## config.mk

```make
export PLATFORM = ihp-sg13g2
export DESIGN_NAME = rtc_bus_sequencer_flat
export DESIGN_NICKNAME = d
export VERILOG_FILES = /design/src/rtl/rtc_pkg.sv /design/src/rtl/rtc_bus_sequencer_if.sv /design/src/rtl/rtc_phase_timer.sv /design/src/rtl/rtc_bus_sequencer.sv /design/src/flat_wrapper.sv
export SDC_FILE = /design/constraint.sdc
export NUM_CORES = 1
export LEC_CHECK = 0
export ABC_AREA = 0
export BUFFER_PORTS_ARGS = -buffer_cell sg13g2_buf_2
export CORE_ASPECT_RATIO = 1.25
export CORE_MARGIN = 25
export CORE_UTILIZATION = 55
export DETAILED_ROUTE_END_ITERATION = 6
export PLACE_DENSITY = 0.85
export SLEW_MARGIN = 25
export SYNTH_ARGS = -nofsm -noshare
export SYNTH_HDL_FRONTEND = slang
export SYNTH_HIERARCHICAL = 1
export SYNTH_SLANG_ARGS = --single-unit
```

## constraint.sdc

```tcl
create_clock -name clock -period 4.4 [get_ports clock]
set_clock_uncertainty 0.1 [all_clocks]
set_input_delay 0.22 -clock clock [delete_from_list [all_inputs] [get_ports clock]]
set_output_delay 0.22 -clock clock [all_outputs]
set_load 0.1 [all_outputs]
```

## src/rtl/rtc_pkg.sv

```systemverilog
// Shared definitions for the RTC bus-cycle engine: state encoding, default
// timing, RTC register map and the bus-request / pin-set records.
package rtc_pkg;

  localparam int SETUP_CYC_DEF  = 2;
  localparam int STROBE_CYC_DEF = 4;
  localparam int HOLD_CYC_DEF   = 2;
  localparam int REC_CYC_DEF    = 3;
  localparam int CNT_W_DEF      = 4;

  localparam logic [3:0] ST_IDLE     = 4'd0;
  localparam logic [3:0] ST_A_SETUP  = 4'd1;
  localparam logic [3:0] ST_A_STROBE = 4'd2;
  localparam logic [3:0] ST_A_HOLD   = 4'd3;
  localparam logic [3:0] ST_D_SETUP  = 4'd4;
  localparam logic [3:0] ST_D_STROBE = 4'd5;
  localparam logic [3:0] ST_D_HOLD   = 4'd6;
  localparam logic [3:0] ST_DONE     = 4'd7;
  localparam logic [3:0] ST_RECOVER  = 4'd8;

  typedef enum logic [3:0] {
    IDLE     = ST_IDLE,
    A_SETUP  = ST_A_SETUP,
    A_STROBE = ST_A_STROBE,
    A_HOLD   = ST_A_HOLD,
    D_SETUP  = ST_D_SETUP,
    D_STROBE = ST_D_STROBE,
    D_HOLD   = ST_D_HOLD,
    DONE     = ST_DONE,
    RECOVER  = ST_RECOVER
  } seq_state_t;

  // RTC register map
  localparam logic [7:0] RTC_REG_CTRL    = 8'h02;
  localparam logic [7:0] RTC_REG_TIME_0  = 8'h21;
  localparam logic [7:0] RTC_REG_TIME_1  = 8'h22;
  localparam logic [7:0] RTC_REG_TIME_2  = 8'h23;
  localparam logic [7:0] RTC_REG_TIME_3  = 8'h24;
  localparam logic [7:0] RTC_REG_TIME_4  = 8'h25;
  localparam logic [7:0] RTC_REG_TIME_5  = 8'h26;
  localparam logic [7:0] RTC_REG_TIMER_0 = 8'h41;
  localparam logic [7:0] RTC_REG_TIMER_1 = 8'h42;
  localparam logic [7:0] RTC_REG_TIMER_2 = 8'h43;
  localparam logic [7:0] RTC_CMD_XFER_1  = 8'hF1;
  localparam logic [7:0] RTC_CMD_XFER_2  = 8'hF2;

  typedef enum logic {
    DIR_READ  = 1'b0,
    DIR_WRITE = 1'b1
  } dir_t;

  typedef struct packed {
    logic [7:0] addr;
    logic [7:0] data;
    dir_t       dir;
  } bus_req_t;

  typedef struct packed {
    logic       cs_n;
    logic       ad_n;
    logic       wr_n;
    logic       rd_n;
    logic       ad_oe;
    logic [7:0] ad_out;
    logic       donew;
    logic       doner;
  } bus_pins_t;

  localparam bus_pins_t PINS_IDLE = '{
    cs_n: 1'b1, ad_n: 1'b1, wr_n: 1'b1, rd_n: 1'b1,
    ad_oe: 1'b0, ad_out: 8'h00, donew: 1'b0, doner: 1'b0
  };

endpackage

```

## src/rtl/rtc_bus_sequencer_if.sv

```systemverilog
// Request and multiplexed-bus signals between the control FSM / pad ring
// (master) and the bus-cycle engine (slave).
interface rtc_bus_sequencer_if;
  logic       win;
  logic       rin;
  logic [7:0] address;
  logic [7:0] datai;
  logic [7:0] ad_in;
  logic [7:0] ad_out;
  logic       ad_oe;
  logic       cs_n;
  logic       ad_n;
  logic       wr_n;
  logic       rd_n;
  logic       donew;
  logic       doner;
  logic [7:0] data_rd;
  logic       busy;

  modport master (
    output win, rin, address, datai, ad_in,
    input  ad_out, ad_oe, cs_n, ad_n, wr_n, rd_n, donew, doner, data_rd, busy
  );

  modport slave (
    input  win, rin, address, datai, ad_in,
    output ad_out, ad_oe, cs_n, ad_n, wr_n, rd_n, donew, doner, data_rd, busy
  );
endinterface

```

## src/rtl/rtc_phase_timer.sv

```systemverilog
// Loadable phase counter: clears on load, otherwise counts up; tc flags the
// last cycle of the current phase.
module rtc_phase_timer #(
  parameter int CNT_W = 4
) (
  input  logic             clock,
  input  logic             reset,
  input  logic             load,
  input  logic [CNT_W-1:0] last,
  output logic             tc
);

  logic [CNT_W-1:0] count;

  // NOTE: sequential state is updated with non-blocking assignments only, so
  // every flop samples the values from before the clock edge.
  always_ff @(posedge clock or negedge reset) begin
    if (!reset) begin
      count <= '0;
    end else if (load) begin
      count <= '0;
    end else begin
      count <= count + 1'b1;
    end
  end

  assign tc = (count == last);

endmodule

```

## src/rtl/rtc_bus_sequencer.sv

```systemverilog
// Bus-cycle engine: turns win/rin level requests into timed address + data
// phases on the RTC's multiplexed bus and returns donew/doner pulses.
module rtc_bus_sequencer
  import rtc_pkg::*;
#(
  parameter int SETUP_CYC  = SETUP_CYC_DEF,
  parameter int STROBE_CYC = STROBE_CYC_DEF,
  parameter int HOLD_CYC   = HOLD_CYC_DEF,
  parameter int REC_CYC    = REC_CYC_DEF,
  parameter int CNT_W      = CNT_W_DEF
) (
  input  logic              clock,
  input  logic              reset,
  rtc_bus_sequencer_if.slave bus
);

  localparam int MAX_AB  = (SETUP_CYC > STROBE_CYC) ? SETUP_CYC : STROBE_CYC;
  localparam int MAX_CD  = (HOLD_CYC > REC_CYC) ? HOLD_CYC : REC_CYC;
  localparam int MAX_CYC = (MAX_AB > MAX_CD) ? MAX_AB : MAX_CD;

  if (SETUP_CYC < 1 || STROBE_CYC < 1 || HOLD_CYC < 1 || REC_CYC < 2) begin : g_bad_timing
    $error("rtc_bus_sequencer: phase lengths must be >= 1 and REC_CYC >= 2");
  end
  if (CNT_W < 1 || MAX_CYC > (1 << CNT_W)) begin : g_bad_cnt_w
    $error("rtc_bus_sequencer: CNT_W too narrow for the longest phase");
  end

  seq_state_t       state, state_next;
  bus_req_t         req_q, req_n;
  bus_pins_t        pins_q, pins_n;
  logic             accept;
  logic             load;
  logic             tc;
  logic [CNT_W-1:0] last;
  logic [7:0]       data_rd_q;
  logic             busy_q;

  rtc_phase_timer #(.CNT_W(CNT_W)) u_timer (
    .clock (clock),
    .reset (reset),
    .load  (load),
    .last  (last),
    .tc    (tc)
  );

  // NOTE: every signal driven here gets a default first so no path through
  // the case leaves it unassigned and infers a latch.
  always_comb begin
    state_next = state;
    accept     = 1'b0;
    unique case (state)
      IDLE: begin
        if (bus.win || bus.rin) begin
          state_next = A_SETUP;
          accept     = 1'b1;
        end
      end
      A_SETUP:  if (tc) state_next = A_STROBE;
      A_STROBE: if (tc) state_next = A_HOLD;
      A_HOLD:   if (tc) state_next = D_SETUP;
      D_SETUP:  if (tc) state_next = D_STROBE;
      D_STROBE: if (tc) state_next = D_HOLD;
      D_HOLD:   if (tc) state_next = DONE;
      DONE:     state_next = RECOVER;
      RECOVER:  if (tc) state_next = IDLE;
      default:  state_next = IDLE;
    endcase
  end

  assign load = (state_next != state) || (state == IDLE);

  always_comb begin
    last = '0;
    unique case (state)
      A_SETUP,  D_SETUP:  last = CNT_W'(SETUP_CYC - 1);
      A_STROBE, D_STROBE: last = CNT_W'(STROBE_CYC - 1);
      A_HOLD,   D_HOLD:   last = CNT_W'(HOLD_CYC - 1);
      RECOVER:            last = CNT_W'(REC_CYC - 1);
      default:            last = '0;
    endcase
  end

  // win wins a tie; once latched, the request is frozen for the whole cycle
  always_comb begin
    req_n = req_q;
    if (accept) begin
      req_n.addr = bus.address;
      req_n.data = bus.datai;
      req_n.dir  = bus.win ? DIR_WRITE : DIR_READ;
    end
  end

  // Pins are decoded from the next state and registered, so they change on
  // the same edge as the state and no input reaches an output combinationally.
  always_comb begin
    pins_n = PINS_IDLE;
    unique case (state_next)
      A_SETUP, A_STROBE, A_HOLD: begin
        pins_n.cs_n   = 1'b0;
        pins_n.ad_n   = 1'b0;
        pins_n.ad_oe  = 1'b1;
        pins_n.ad_out = req_n.addr;
        pins_n.wr_n   = (state_next != A_STROBE);
      end
      D_SETUP, D_STROBE, D_HOLD: begin
        pins_n.cs_n = 1'b0;
        pins_n.ad_n = 1'b1;
        if (req_n.dir == DIR_WRITE) begin
          pins_n.ad_oe  = 1'b1;
          pins_n.ad_out = req_n.data;
          pins_n.wr_n   = (state_next != D_STROBE);
        end else begin
          pins_n.rd_n   = (state_next != D_STROBE);
        end
      end
      DONE: begin
        pins_n.donew = (req_n.dir == DIR_WRITE);
        pins_n.doner = (req_n.dir == DIR_READ);
      end
      default: pins_n = PINS_IDLE;
    endcase
  end

  always_ff @(posedge clock or negedge reset) begin
    if (!reset) begin
      state     <= IDLE;
      req_q     <= '0;
      pins_q    <= PINS_IDLE;
      data_rd_q <= '0;
      busy_q    <= 1'b0;
    end else begin
      state  <= state_next;
      req_q  <= req_n;
      pins_q <= pins_n;
      busy_q <= (state_next != IDLE);
      // sample the pad on the final strobe cycle, while rd_n is still low
      if (state == D_STROBE && tc && req_q.dir == DIR_READ) begin
        data_rd_q <= bus.ad_in;
      end
    end
  end

  assign bus.cs_n    = pins_q.cs_n;
  assign bus.ad_n    = pins_q.ad_n;
  assign bus.wr_n    = pins_q.wr_n;
  assign bus.rd_n    = pins_q.rd_n;
  assign bus.ad_oe   = pins_q.ad_oe;
  assign bus.ad_out  = pins_q.ad_out;
  assign bus.donew   = pins_q.donew;
  assign bus.doner   = pins_q.doner;
  assign bus.data_rd = data_rd_q;
  assign bus.busy    = busy_q;

endmodule

```

## src/flat_wrapper.sv

```systemverilog
// flat-port wrapper written by rule: the top's interface ports become plain ports
module rtc_bus_sequencer_flat import rtc_pkg::*;
#(
  parameter int SETUP_CYC  = SETUP_CYC_DEF,
  parameter int STROBE_CYC = STROBE_CYC_DEF,
  parameter int HOLD_CYC   = HOLD_CYC_DEF,
  parameter int REC_CYC    = REC_CYC_DEF,
  parameter int CNT_W      = CNT_W_DEF
)
  (clock, reset, bus_win, bus_rin, bus_address, bus_datai, bus_ad_in, bus_ad_out, bus_ad_oe, bus_cs_n, bus_ad_n, bus_wr_n, bus_rd_n, bus_donew, bus_doner, bus_data_rd, bus_busy);
  rtc_bus_sequencer_if bus_i ();
  input  logic clock;
  input  logic reset;
  input wire logic [$bits(bus_i.win)-1:0] bus_win;
  input wire logic [$bits(bus_i.rin)-1:0] bus_rin;
  input wire logic [$bits(bus_i.address)-1:0] bus_address;
  input wire logic [$bits(bus_i.datai)-1:0] bus_datai;
  input wire logic [$bits(bus_i.ad_in)-1:0] bus_ad_in;
  output wire logic [$bits(bus_i.ad_out)-1:0] bus_ad_out;
  output wire logic [$bits(bus_i.ad_oe)-1:0] bus_ad_oe;
  output wire logic [$bits(bus_i.cs_n)-1:0] bus_cs_n;
  output wire logic [$bits(bus_i.ad_n)-1:0] bus_ad_n;
  output wire logic [$bits(bus_i.wr_n)-1:0] bus_wr_n;
  output wire logic [$bits(bus_i.rd_n)-1:0] bus_rd_n;
  output wire logic [$bits(bus_i.donew)-1:0] bus_donew;
  output wire logic [$bits(bus_i.doner)-1:0] bus_doner;
  output wire logic [$bits(bus_i.data_rd)-1:0] bus_data_rd;
  output wire logic [$bits(bus_i.busy)-1:0] bus_busy;
  assign bus_i.win = bus_win;
  assign bus_i.rin = bus_rin;
  assign bus_i.address = bus_address;
  assign bus_i.datai = bus_datai;
  assign bus_i.ad_in = bus_ad_in;
  assign bus_ad_out = bus_i.ad_out;
  assign bus_ad_oe = bus_i.ad_oe;
  assign bus_cs_n = bus_i.cs_n;
  assign bus_ad_n = bus_i.ad_n;
  assign bus_wr_n = bus_i.wr_n;
  assign bus_rd_n = bus_i.rd_n;
  assign bus_donew = bus_i.donew;
  assign bus_doner = bus_i.doner;
  assign bus_data_rd = bus_i.data_rd;
  assign bus_busy = bus_i.busy;
  rtc_bus_sequencer #(.SETUP_CYC(SETUP_CYC), .STROBE_CYC(STROBE_CYC), .HOLD_CYC(HOLD_CYC), .REC_CYC(REC_CYC), .CNT_W(CNT_W)) u_core (.clock(clock), .reset(reset), .bus(bus_i));
endmodule
```

* Word level (Yosys, flattened, before mapping)
Cells that the tools add are included.
Storage, ports and cells: flip-flop bits (word level) 49, latch bits 0, bits in writable memories 0, memory bits (read-only) 0, input port bits 28, output and inout port bits 24, logic and storage cells 69, memories kept 0
Cells by class: add/subtract/negate cells 1, $mul 0, div/mod/pow operators 0, $lt $le $gt $ge 0, equality and inequality tests 19, shift-type cells 0, muxes and demuxes 22, bitwise logic cells 2, reduce and logical (&&, ||, !) cells 10
Operators with widths (count):
- two-way mux 4 bit | 9
- one-hot mux 4 bit (9 select lines) | 1
- equality test 4 x 3 -> 1 bit, second input constant | 8
- one-hot mux 9 bit (2 select lines) | 1
- two-way mux 17 bit | 1
- equality test 4 x 2 -> 1 bit, second input constant | 4
- two-way mux 9 bit | 1
- equality test 4 x 1 -> 1 bit, second input constant | 2
- two-way mux 1 bit | 6
- one-hot mux 2 bit (3 select lines) | 1
- one-hot mux 3 bit (2 select lines) | 1
- OR reduction 3 bit | 2
- adder 4 x 1 -> 4 bit, second input constant | 1
- equality test 4 bit | 1
- equality test 4 bit, second input constant | 1
- logical NOT 4 bit | 1
- inequality test 4 x 2 -> 1 bit, second input constant | 1
- inequality test 4 x 3 -> 1 bit, second input constant | 1
- inequality test 4 bit | 1
- nonzero test 4 bit | 1
- OR reduction 4 bit | 1
- logical AND 1 bit | 2
- logical OR 1 bit | 2
- two-way mux 2 bit | 1
- 2 further kinds | 3

* Depth between registers and ports, before layout
Gate-level depths: netlist (run 1).
depth in word-level cells 9, gate-level depth with buffers 13, depth with buffers taken out 11

* Modules after synthesis
The synthesis (run 1) kept the hierarchy.
By module, submodules not included:
- rtc_bus_sequencer | instances 1, cells an instance 164, area an instance 3587.0 µm²
- rtc_phase_timer | instances 1, cells an instance 18, area an instance 353.8 µm²

* Worst setup path before layout (run 1)
OpenSTA, ideal clock, no wires.
path kind register to register, start point register u_core.state[0], end point register u_core.data_rd_q[0], in the netlist u_core/bus.data_rd[0], arrival 1.703 ns, required time 4.174 ns, path slack 2.471 ns, cell stages (with the launch flop) 11, path buffers 3, clock period less this slack 1.929 ns, cells stage by stage dfrbpq_1 buf_2 nor2b_1 a21oi_1 o21ai_1 xor2_1 nor4_1 buf_1 and4_1 buf_2 mux2_1
Between the ends: longest elaborated chain between the ends 6, elaborated cells on any way between the ends 13, classes of those cells 8 x eq/ne; 1 x mux; 4 x reduce/logical
Ends and longest elaborated chain:
- start, declared | line rtc_bus_sequencer.sv:28 | seq_state_t state, state_next;
- start signal, assigned | line rtc_bus_sequencer.sv:132 | state <= state_next;
- equality test 4 x 1 -> 1 bit (tied with other cells) | line rtc_bus_sequencer.sv:74 | unique case (state)
- OR reduction 4 bit (no source line) or OR reduction 2 bit (tied branches)
- one-hot mux 2 bit (3 select lines) (*) | line rtc_bus_sequencer.sv:74
- net u_core.last[1] | line rtc_bus_sequencer.sv:34 | logic [CNT_W-1:0] last;
- equality test 4 bit (*) | line rtc_phase_timer.sv:27 | assign tc = (count == last);
- net u_core.tc | line rtc_bus_sequencer.sv:33 | logic tc;
- logical AND 1 bit (*) (2 in series) | line rtc_bus_sequencer.sv:137 | if (state == D_STROBE && tc && req_q.dir == DIR_READ) begin
- end signal, assigned | line rtc_bus_sequencer.sv:138 | data_rd_q <= bus.ad_in;
- end, declared | line rtc_bus_sequencer.sv:35 | logic [7:0] data_rd_q;
The timed path passes the listed nets; every way through them passes the cells marked *. A chain may end at the register's enable or synchronous reset.

==> metrics.cfg, run 1 <==
[run_status]
status = finished, final reports clean

[job]
drv_cap = 0

[place]
pre_cts_ws_ns = 2.167
io_buffers = 51
dpl.hpwl_um = 5550
gp_congestion = 0.5533

[timing]
finalSetupViolCount = 0
fin_crit_ns = 2.298
timing.fmax_ghz = 0.4351
setup_tns_ns = 0
fin_crit_sh_pct = 52.23
max_slew.worst_pin.slew_ns = 0.4190
slew_headroom_pct = 83.29
drv_fanout = 0
grt_setup_unrepaired = no
worst_slack_ns = 2.102
hold_viol_final = 0
drv_slew = 0

[setup_path]
endpoint_kind = flop
cp_max_fo = 8
start_kind = flop
crit_path_max_incr_delay_ns = 0.25
path_common_cell = buf_1
cp_top_family = buffers and inverters
critPathBufInv = 5
worstPathCellList = buf_1, inv_1, nand3_1, o21ai_1, xor2_1, nor4_1, buf_1, buf_1, nor2_1, o21ai_1, a21oi_1, and2_1, buf_1, a21o_1
cp.arrival_ns = 2.31
crit_path_top_delay_cell = dfrbpq_1
critPathRequiredTime_ns = 4.42
crit_type = reg -> reg

[final_layout]
drive_gt1_share_pct = 24.81
area_growth_pct = 16.07
fin_nets = 281
mostFrequentLayoutCells = buf_2, dfrbpq_1, mux2_1
diodes = 0
final_common_cell = buf_2
fill_cells = 326

[power]
p_leak_uw = 0.1668
p_per_area_nw_per_um2 = 379.4
vdd_ir_drop_max_mv = 1.887

[global_route]
antenna_found_initial = 0
grt_pass1_vias = 1528
grt_max_degree = 9
grt_pass1_wl_um = 10270
grt.overflow.total = 0
grt_util_all_layers_pct = 5.251

[logic_synthesis]
ys_top_cells_by_area = dfrbpq_1, mux2_1, a21o_1
synth_area_leader_cell = dfrbpq_1
yosysWarnings = 5
synth_cell_types = 31
yosysSeqAreaShare_pct = 60.91
netlist_area_um2 = 3941
netlist_instances = 182
avgSynthCellArea_um2 = 21.65
synth_top_cell_area_share_pct = 60.91
synth-seq-cells = 49

[die]
num_rows = 24
dieArea_um2 = 18180
die_x_um = 125.7
io_pins = 52
start_util_pct = 58.01
nWellTaps = 0
die_y_um = 144.6
core_um2 = 6793

[routing]
antenna_left = 0
vias = 1514
via_per_inst = 5.868
drc_errors = 0
drt_first_pass_iters = 4
wl_um = 6792
drt_iter0_markers = 97
routedWlPerCell_um = 26.33

[clock_network]
clk_latency_ns = 0.23
hold_buffers = 0
cts_resized = 0
numClockSinks = 49
cts_tree = built
cts.repair_timing.setup_buffer_count = 0
htree_num_levels = 3
cts_root_buf = buf_4
cts.reportedPaths.clkPinSlew_ns = 0.05
clockBufferDepth = 2
numCtsBuffers = 9

[worst_hold_path]
hold_class = in -> reg

-- path summary, 6_finish.rpt --
kind | startpoint | to | cells past startpoint | slack, ns
max | u_core/state[2] | u_core/bus.ad_out[7] | 14 | 2.10
min | bus_ad_in[4] | u_core/bus.data_rd[4] | 2 | 0.08
max reg2reg | u_core/state[2] | u_core/bus.ad_out[7] | 14 | 2.10
min reg2reg | u_core/bus.data_rd[2] | u_core/bus.data_rd[2] | 1 | 0.22
max in group asynchronous | reset | u_core/req_q[12] | 3 | 3.63
min in group asynchronous | reset | u_core/u_timer/count[1] | 2 | 0.28
-- sequential cells by signal, summed over array words and instances, names as in the netlist --
name,flops
u_core/bus.doner,1
u_core/req_q,17
u_core/bus.donew,1
u_core/bus.cs_n,1
u_core/u_timer/count,4
u_core/bus.ad_n,1
u_core/bus.rd_n,1
u_core/bus.data_rd,8
u_core/bus.ad_out,8
u_core/state,4
u_core/bus.wr_n,1
u_core/bus.ad_oe,1
u_core/bus.busy,1
-- area by class of cell --
cell class | instances | area (um^2) | area share [%]
tie cells | 2 | 14.52 | 0.3173
flip-flops and latches | 49 | 2400 | 52.48
clock buffers | 9 | 130.6 | 2.856
multi-input cells | 114 | 1354 | 29.59
clock inverters | 7 | 38.10 | 0.8330
repair buffers | 69 | 593.3 | 12.97
inverters | 8 | 43.55 | 0.9520
-- logic make-up after synthesis --
family	after synthesis	synth area share [%]
XOR/XNOR	8	2.947
AO/OA/AOI/OAI	26	7.181
AND/OR/NAND/NOR	56	13.08
other	1	0.1842
multiplexers	24	11.14
flip-flops	49	60.91
buffers and inverters	18	4.558
-- worst register-to-register path, delay by kind of cell (launching register included) --
family,cells,stage delay [ns]
simple gates,4,0.49
buf+inv,5,0.83
xor+xnor,1,0.11
compound gates,4,0.41
flops,1,0.25
-- layer usage --
metal	routed length (um)	vias to the layer above	global-route usage [%]
Metal1	-	806	-
Metal2	4011	686	14.21
Metal3	2652	22	7.516
Metal4	128	0	0
Metal5	0	-	0
-- cell usage after synthesis --
cell,instances
or2_1,3
nand4_1,1
nor4_2,1
dfrbpq_1,49
mux2_2,2
nor2b_1,3
xor2_1,7
buf_2,5
tielo,1
nor2_1,11
and4_1,2
or4_1,1
and2_1,11
and3_1,1
a21oi_1,8
xnor2_1,1
nor4_1,1
nand2b_1,3
a21o_1,9
nand2_1,7
nand3_1,4
nor2b_2,1
mux2_1,22
a221oi_1,2
nor3_1,6
buf_16,1
inv_1,8
o21ai_1,5
buf_1,3
a22oi_1,2
buf_8,1
-- per-stage QoR --
step                      hold WS [ns]  cells  utilization (%)  power (uW)  area [um^2]
final                          0.07552    258            67.33        1735         4574
after global routing           0.04801    258            67.33        1817         4574
after CTS                      0.06096    258            67.33        1746         4574
after detailed placement        0.2099    242            64.85        1574         4405
after global placement          0.2074    242            64.85        1553         4405
after floorplan                 0.1857    183                -        1444         3948
-- report_power, final --
| group | internal (uW) | switching, uW |
|---|---|---|
| clock | 80.0 | 92.2 |
| combinational | 222 | 444 |
| sequential | 850 | 46.2 |
(Power assumes the default switching activity.)
==> run 2: changes to the inputs <==
Settings changed: CORE_UTILIZATION 55 to 54, PLACE_DENSITY 0.85 to 0.83.
Clock period 4.4 ns to 2.3 ns, I/O delays scaled along.
==> run 2 against run 1 <==
Against the previous run:
- utilization rose by 3.8 points
- clock power rose by 94%
- total power rose by 93%
- non-clock buffer count rose by 19
- global-route usage rose by 0.32 points
- worst hold slack got worse by 0.066 ns
- sequential share of layout area fell by 3.5 points
- critical endpoint is now u_core/bus.data_rd[4]
- combinational power rose by 95%
- final cell count rose by 7.4%
- setup slack got worse by 1.8 ns
- via count rose by 3.3%
==> metrics.cfg, run 2 (synthesized netlist as in run 1, its figures left out) <==
[worst_hold_path]
hold_class = in -> reg
holdPathStages = 2
min_from = bus_datai[1]
min_to = u_core/req_q[2]

[final_layout]
top_register = u_core/req_q
mostFrequentLayoutCells = buf_2, dfrbpq_1, mux2_1
fin_nets = 300
drive_gt1_share_pct = 23.83
final_common_cell = buf_2
largest_reg_flops = 17
diodes = 0
fill_cells = 294
area_growth_pct = 24.26

[place]
dpl.hpwl_um = 5447
gp_congestion = 0.5544
pre_cts_ws_ns = 0.2258
io_buffers = 51

[job]
drv_cap = 0

[die]
die_y_um = 145.5
start_util_pct = 57.28
core_um2 = 6880
num_rows = 24
io_pins = 52
dieArea_um2 = 18390
nWellTaps = 0
die_x_um = 126.4

[clock_network]
cts.repair_timing.setup_buffer_count = 0
numClockSinks = 49
cts.reportedPaths.clkPinSlew_ns = 0.05
htree_num_levels = 3
cts_tree = built
clk_latency_ns = 0.23
numCtsBuffers = 9
clockBufferDepth = 2
cts_root_buf = buf_4

[timing]
fin_crit_ns = 1.997
worst_slack_ns = 0.3029
finalSetupViolCount = 0
timing.fmax_ghz = 0.5007
setup_tns_ns = 0
fin_crit_sh_pct = 86.83
drv_fanout = 0
max_slew.worst_pin.slew_ns = 0.3647
hold_viol_final = 0
slew_headroom_pct = 85.46
grt_setup_unrepaired = no
whs_ns = 0.009978
drv_slew = 0

[setup_path]
r2r_slack_ns = 0.30
cp.arrival_ns = 2.01
crit_type = reg -> reg
rr_startpoint = u_core/state[0]
critPathRequiredTime_ns = 2.31
cp_top_family = simple AND/OR/NAND/NOR gates
critPathBufInv = 1
regToRegEndpoint = u_core/bus.data_rd[4]
crit_path_max_incr_delay_ns = 0.34
worstPathCellList = nor2b_1, a21oi_1, o21ai_1, xor2_1, nor4_2, buf_1, and4_1, mux2_1
rr_worst_depth = 8
start_kind = flop
crit_path_top_delay_cell = and4_1
endpoint_kind = flop
cp-startpoint = u_core/state[0]
cp_max_fo = 8

[routing]
wl_um = 7182
via_per_inst = 5.646
drt_iter0_markers = 136
vias = 1564
drc_errors = 0
antenna_left = 0
drt_first_pass_iters = 4
routedWlPerCell_um = 25.93

[power]
vdd_ir_drop_max_mv = 4.678
p_per_area_nw_per_um2 = 684.3
p_leak_uw = 0.1619

[global_route]
grt_util_all_layers_pct = 5.571
grt_pass1_vias = 1644
grt_max_degree = 9
grt.overflow.total = 0
antenna_found_initial = 0
grt_pass1_wl_um = 11300

[run_status]
status = finished, final reports clean

-- run 2: report_power, final --
group | internal (uW) | switching (uW)
logic | 444 | 853
registers | 1630 | 94.5
clock network | 153 | 180
-- run 2: what timing repair did --
| action | 4_1_cts | 5_1_grt |
|---|---|---|
| endpoints found under the setup margin | 0 | 14 |
| resized for setup | 0 | 1 |
| hold buffers | 19 | 0 |
| hold endpoints to repair | 19 | 0 |
-- run 2: per-stage QoR --
step | power [uW] | util (%) | instances | instance area [um^2]
final | 3351 | 71.18 | 277 | 4897
after global routing | 3509 | 71.18 | 277 | 4897
after detailed placement | 3007 | 64.06 | 242 | 4407
after CTS | 3362 | 71.02 | 277 | 4886
after global placement | 2982 | 64.06 | 242 | 4407
after floorplan | 2763 | - | 183 | 3948
-- run 2: worst max-delay path by stage --
stage,to,slack [ns],cells after the start
global route,u_core/bus.data_rd[3],0.09,8
detailed placement,u_core/bus.data_rd[4],0.23,8
finish,u_core/bus.data_rd[4],0.30,8
global placement,u_core/bus.data_rd[4],0.31,8
floorplan,u_core/bus.data_rd[0],0.37,10
CTS,u_core/bus.data_rd[4],0.21,8
-- run 2: area by class of cell --
| type | instances | area (um^2) | share of cell area [%] |
|---|---|---|---|
| Tie cell | 2 | 14.52 | 0.2964 |
| Timing Repair Buffer | 88 | 905.4 | 18.49 |
| Clock buffer | 9 | 130.6 | 2.668 |
| Sequential cell | 49 | 2400 | 49.02 |
| Inverter | 8 | 43.55 | 0.8892 |
| Multi-Input combinational cell | 114 | 1364 | 27.86 |
| Clock inverter | 7 | 38.10 | 0.7781 |
-- run 2: layer usage --
| layer | wire length (um) | up-vias | part of all wire [%] | global-route usage (%) |
|---|---|---|---|---|
| Metal1 | - | 844 | - | - |
| Metal2 | 4093 | 699 | 57 | 14.87 |
| Metal3 | 2949 | 21 | 41 | 8.098 |
| Metal4 | 139 | 0 | 1.9 | 0.02474 |
| Metal5 | 0 | - | 0 | 0 |
==> run 3: changes to the inputs <==
--- a/config.mk
+++ b/config.mk
@@ -9,5 +9,7 @@
 export BUFFER_PORTS_ARGS = -buffer_cell sg13g2_buf_2
+export CELL_PAD_IN_SITES_DETAIL_PLACEMENT = 0
+export CELL_PAD_IN_SITES_GLOBAL_PLACEMENT = 1
 export CORE_ASPECT_RATIO = 1.25
 export CORE_MARGIN = 25
-export CORE_UTILIZATION = 54
+export CORE_UTILIZATION = 44
 export DETAILED_ROUTE_END_ITERATION = 6
==> constraint.sdc (replaced) <==
create_clock -name clock -period 2.3 [get_ports clock]
set_clock_uncertainty 0.1 [all_clocks]
set_input_delay 0.575 -clock clock [delete_from_list [all_inputs] [get_ports clock]]
set_output_delay 0.575 -clock clock [all_outputs]
set_load 0.1 [all_outputs]
==> run 3 against run 2 <==
Against the previous run:
- setup slack better by 0.029 ns
- sequential power about the same
- design area down 5.7%
- fmax up 1.5%
- critical path type unchanged
- highest routed layer unchanged
==> metrics.cfg, run 3 (synthesized netlist as in run 1, its figures left out) <==
[global_route]
grt.overflow.total = 0
grt_pass1_vias = 1574
grt_max_degree = 9
antenna_found_initial = 0
grt_util_all_layers_pct = 4.766
grt_pass1_wl_um = 10640

[final_layout]
largest_reg_flops = 17
diodes = 0
area_growth_pct = 17.22
drive_gt1_share_pct = 25.95
seq_area_um2 = 2400
fill_cells = 480
postLayoutCellArea_um2 = 4619
top_register = u_core/req_q
multi_input_comb_area_um2 = 1364
final_common_cell = buf_2
fin_nets = 285
mostFrequentLayoutCells = buf_2, dfrbpq_1, mux2_1

[routing]
routedWlPerCell_um = 26.56
wl_metal2_um = 4457
antenna_left = 0
wl_um = 6958
wl_metal4_um = 28
drt_first_pass_iters = 6
wl_metal3_um = 2472
drt_iter0_markers = 68
via_per_inst = 5.588
drc_errors = 0
vias = 1464

[setup_path]
cp.arrival_ns = 1.99
endpoint_kind = flop
crit_path_top_delay_cell = nor4_2
start_kind = flop
crit_type = reg -> reg
cp_max_fo = 7
r2r_slack_ns = 0.33
regToRegEndpoint = u_core/bus.ad_out[2]
crit_path_max_incr_delay_ns = 0.24
rr_startpoint = u_core/state[0]
critPathRequiredTime_ns = 2.32
rr_worst_depth = 12
worstPathCellList = buf_1, nand2b_1, nor2_1, a21oi_1, o21ai_1, xor2_1, nor4_2, nand3_1, a21oi_1, and2_1, buf_1, a21o_1

[worst_hold_path]
holdPathStages = 1
min_to = u_core/bus.data_rd[1]
hold_class = reg -> reg
min_from = u_core/bus.data_rd[1]

[clock_network]
clk_latency_ns = 0.23
cts.reportedPaths.clkPinSlew_ns = 0.05
numClockSinks = 49
cts_root_buf = buf_4
cts_tree = built
numCtsBuffers = 9
hold_buffers = 0
htree_num_levels = 3
clockBufferDepth = 2

[die]
dieArea_um2 = 20980
start_util_pct = 45.97
io_pins = 52
core_um2 = 8573
die_y_um = 155.8
die_x_um = 134.6
num_rows = 27
nWellTaps = 0

[place]
gp_congestion = 0.5074
io_buffers = 51
dpl.hpwl_um = 5586
placed_area_um2 = 4440

[timing]
drv_slew = 0
finalSetupViolCount = 0
max_slew.worst_pin.slew_ns = 0.4006
hold_viol_final = 0
fin_crit_ns = 1.968
slew_headroom_pct = 84.02
drv_fanout = 0
setup_tns_ns = 0
grt_setup_unrepaired = no
fin_crit_sh_pct = 85.58
timing.fmax_ghz = 0.5080

[power]
swShare_pct = 33.64
seqPwrFrac_pct = 51.5
p_leak_uw = 0.2704
vdd_ir_drop_max_mv = 7.401
p_clk_share_pct = 10.1
power_frac_comb_pct = 38.5
p_switching_uw = 1123
p_per_area_nw_per_um2 = 722.9
p_int_uw = 2216

[job]
drv_cap = 0

[run_status]
status = finished, final reports clean

==> run 3: cell count changes in the layout (fill, tap and decap cells not counted), sizes merged <==
cell	before	now
dlygate4sd3	19	0
buf	78	82
==> run 3: how the worst max path moves through the flow <==
stage | depth (start not counted) | end | from
after floorplan | 10 | u_core/bus.data_rd[0] | u_core/state[0]
after global placement | 10 | u_core/bus.data_rd[3] | u_core/state[0]
after detailed placement | 12 | u_core/bus.ad_out[4] | u_core/state[0]
after CTS | 12 | u_core/bus.ad_out[4] | u_core/state[0]
after global routing | 12 | u_core/bus.ad_out[2] | u_core/state[0]
final | 12 | u_core/bus.ad_out[2] | u_core/state[0]
==> run 3: worst max-delay path, delay by kind of cell, from the launching register on <==
family	cells	cell delay [ns]
AOI/OAI and AO/OA	4	0.39
and+or+nand+nor	5	0.80
DFF	1	0.22
xor gates and xnor gates	1	0.10
buffers and inverters	2	0.23
==> run 3: layout make-up <==
cell class | instances | area share, %
Sequential cell | 49 | 51.96
Multi-Input combinational cell | 114 | 29.54
Timing Repair Buffer | 73 | 13.59
Clock buffer | 9 | 2.828
Inverter | 8 | 0.9427
Clock inverter | 7 | 0.8248
Tie cell | 2 | 0.3142
==> run 3: what timing repair did <==
action	in CTS	in global routing
endpoints found under the setup margin	0	4
setup buffers	0	0
gates resized for setup	0	1
==> run 3: through the flow <==
stage / utilization (%) / hold WS (ns) / instances / power (uW) / setup WS [ns]
finish: 53.88 / 0.2184 / 262 / 3339 / 0.3316
global route: 53.88 / 0.2304 / 262 / 3506 / 0.1040
CTS: 53.76 / 0.2224 / 262 / 3358 / 0.2187
detailed placement: 51.79 / 0.2105 / 246 / 3024 / 0.2402
global placement: 51.79 / 0.2086 / 246 / 3014 / 0.3453
floorplan: - / 0.1857 / 183 / 2763 / 0.3708
==> run 3: per-layer routing <==
| metal | part of all wire [%] | GRT usage (%) | up-vias |
|---|---|---|---|
| Metal2 | 64 | 13.54 | 646 |
| Metal5 | 0 | 0 | - |
| Metal3 | 36 | 6.344 | 6 |
| Metal4 | 0.40 | 0 | 0 |
| Metal1 | - | - | 812 |
==> run 3: power groups by stage <==
stage	Sequential, uW	Combinational (uW)	Clock [uW]
finish	1720	1280	336
global route	1740	1390	377
CTS	1720	1290	343
detailed placement	1740	1290	0
global placement	1730	1280	0
floorplan	2110	653	0
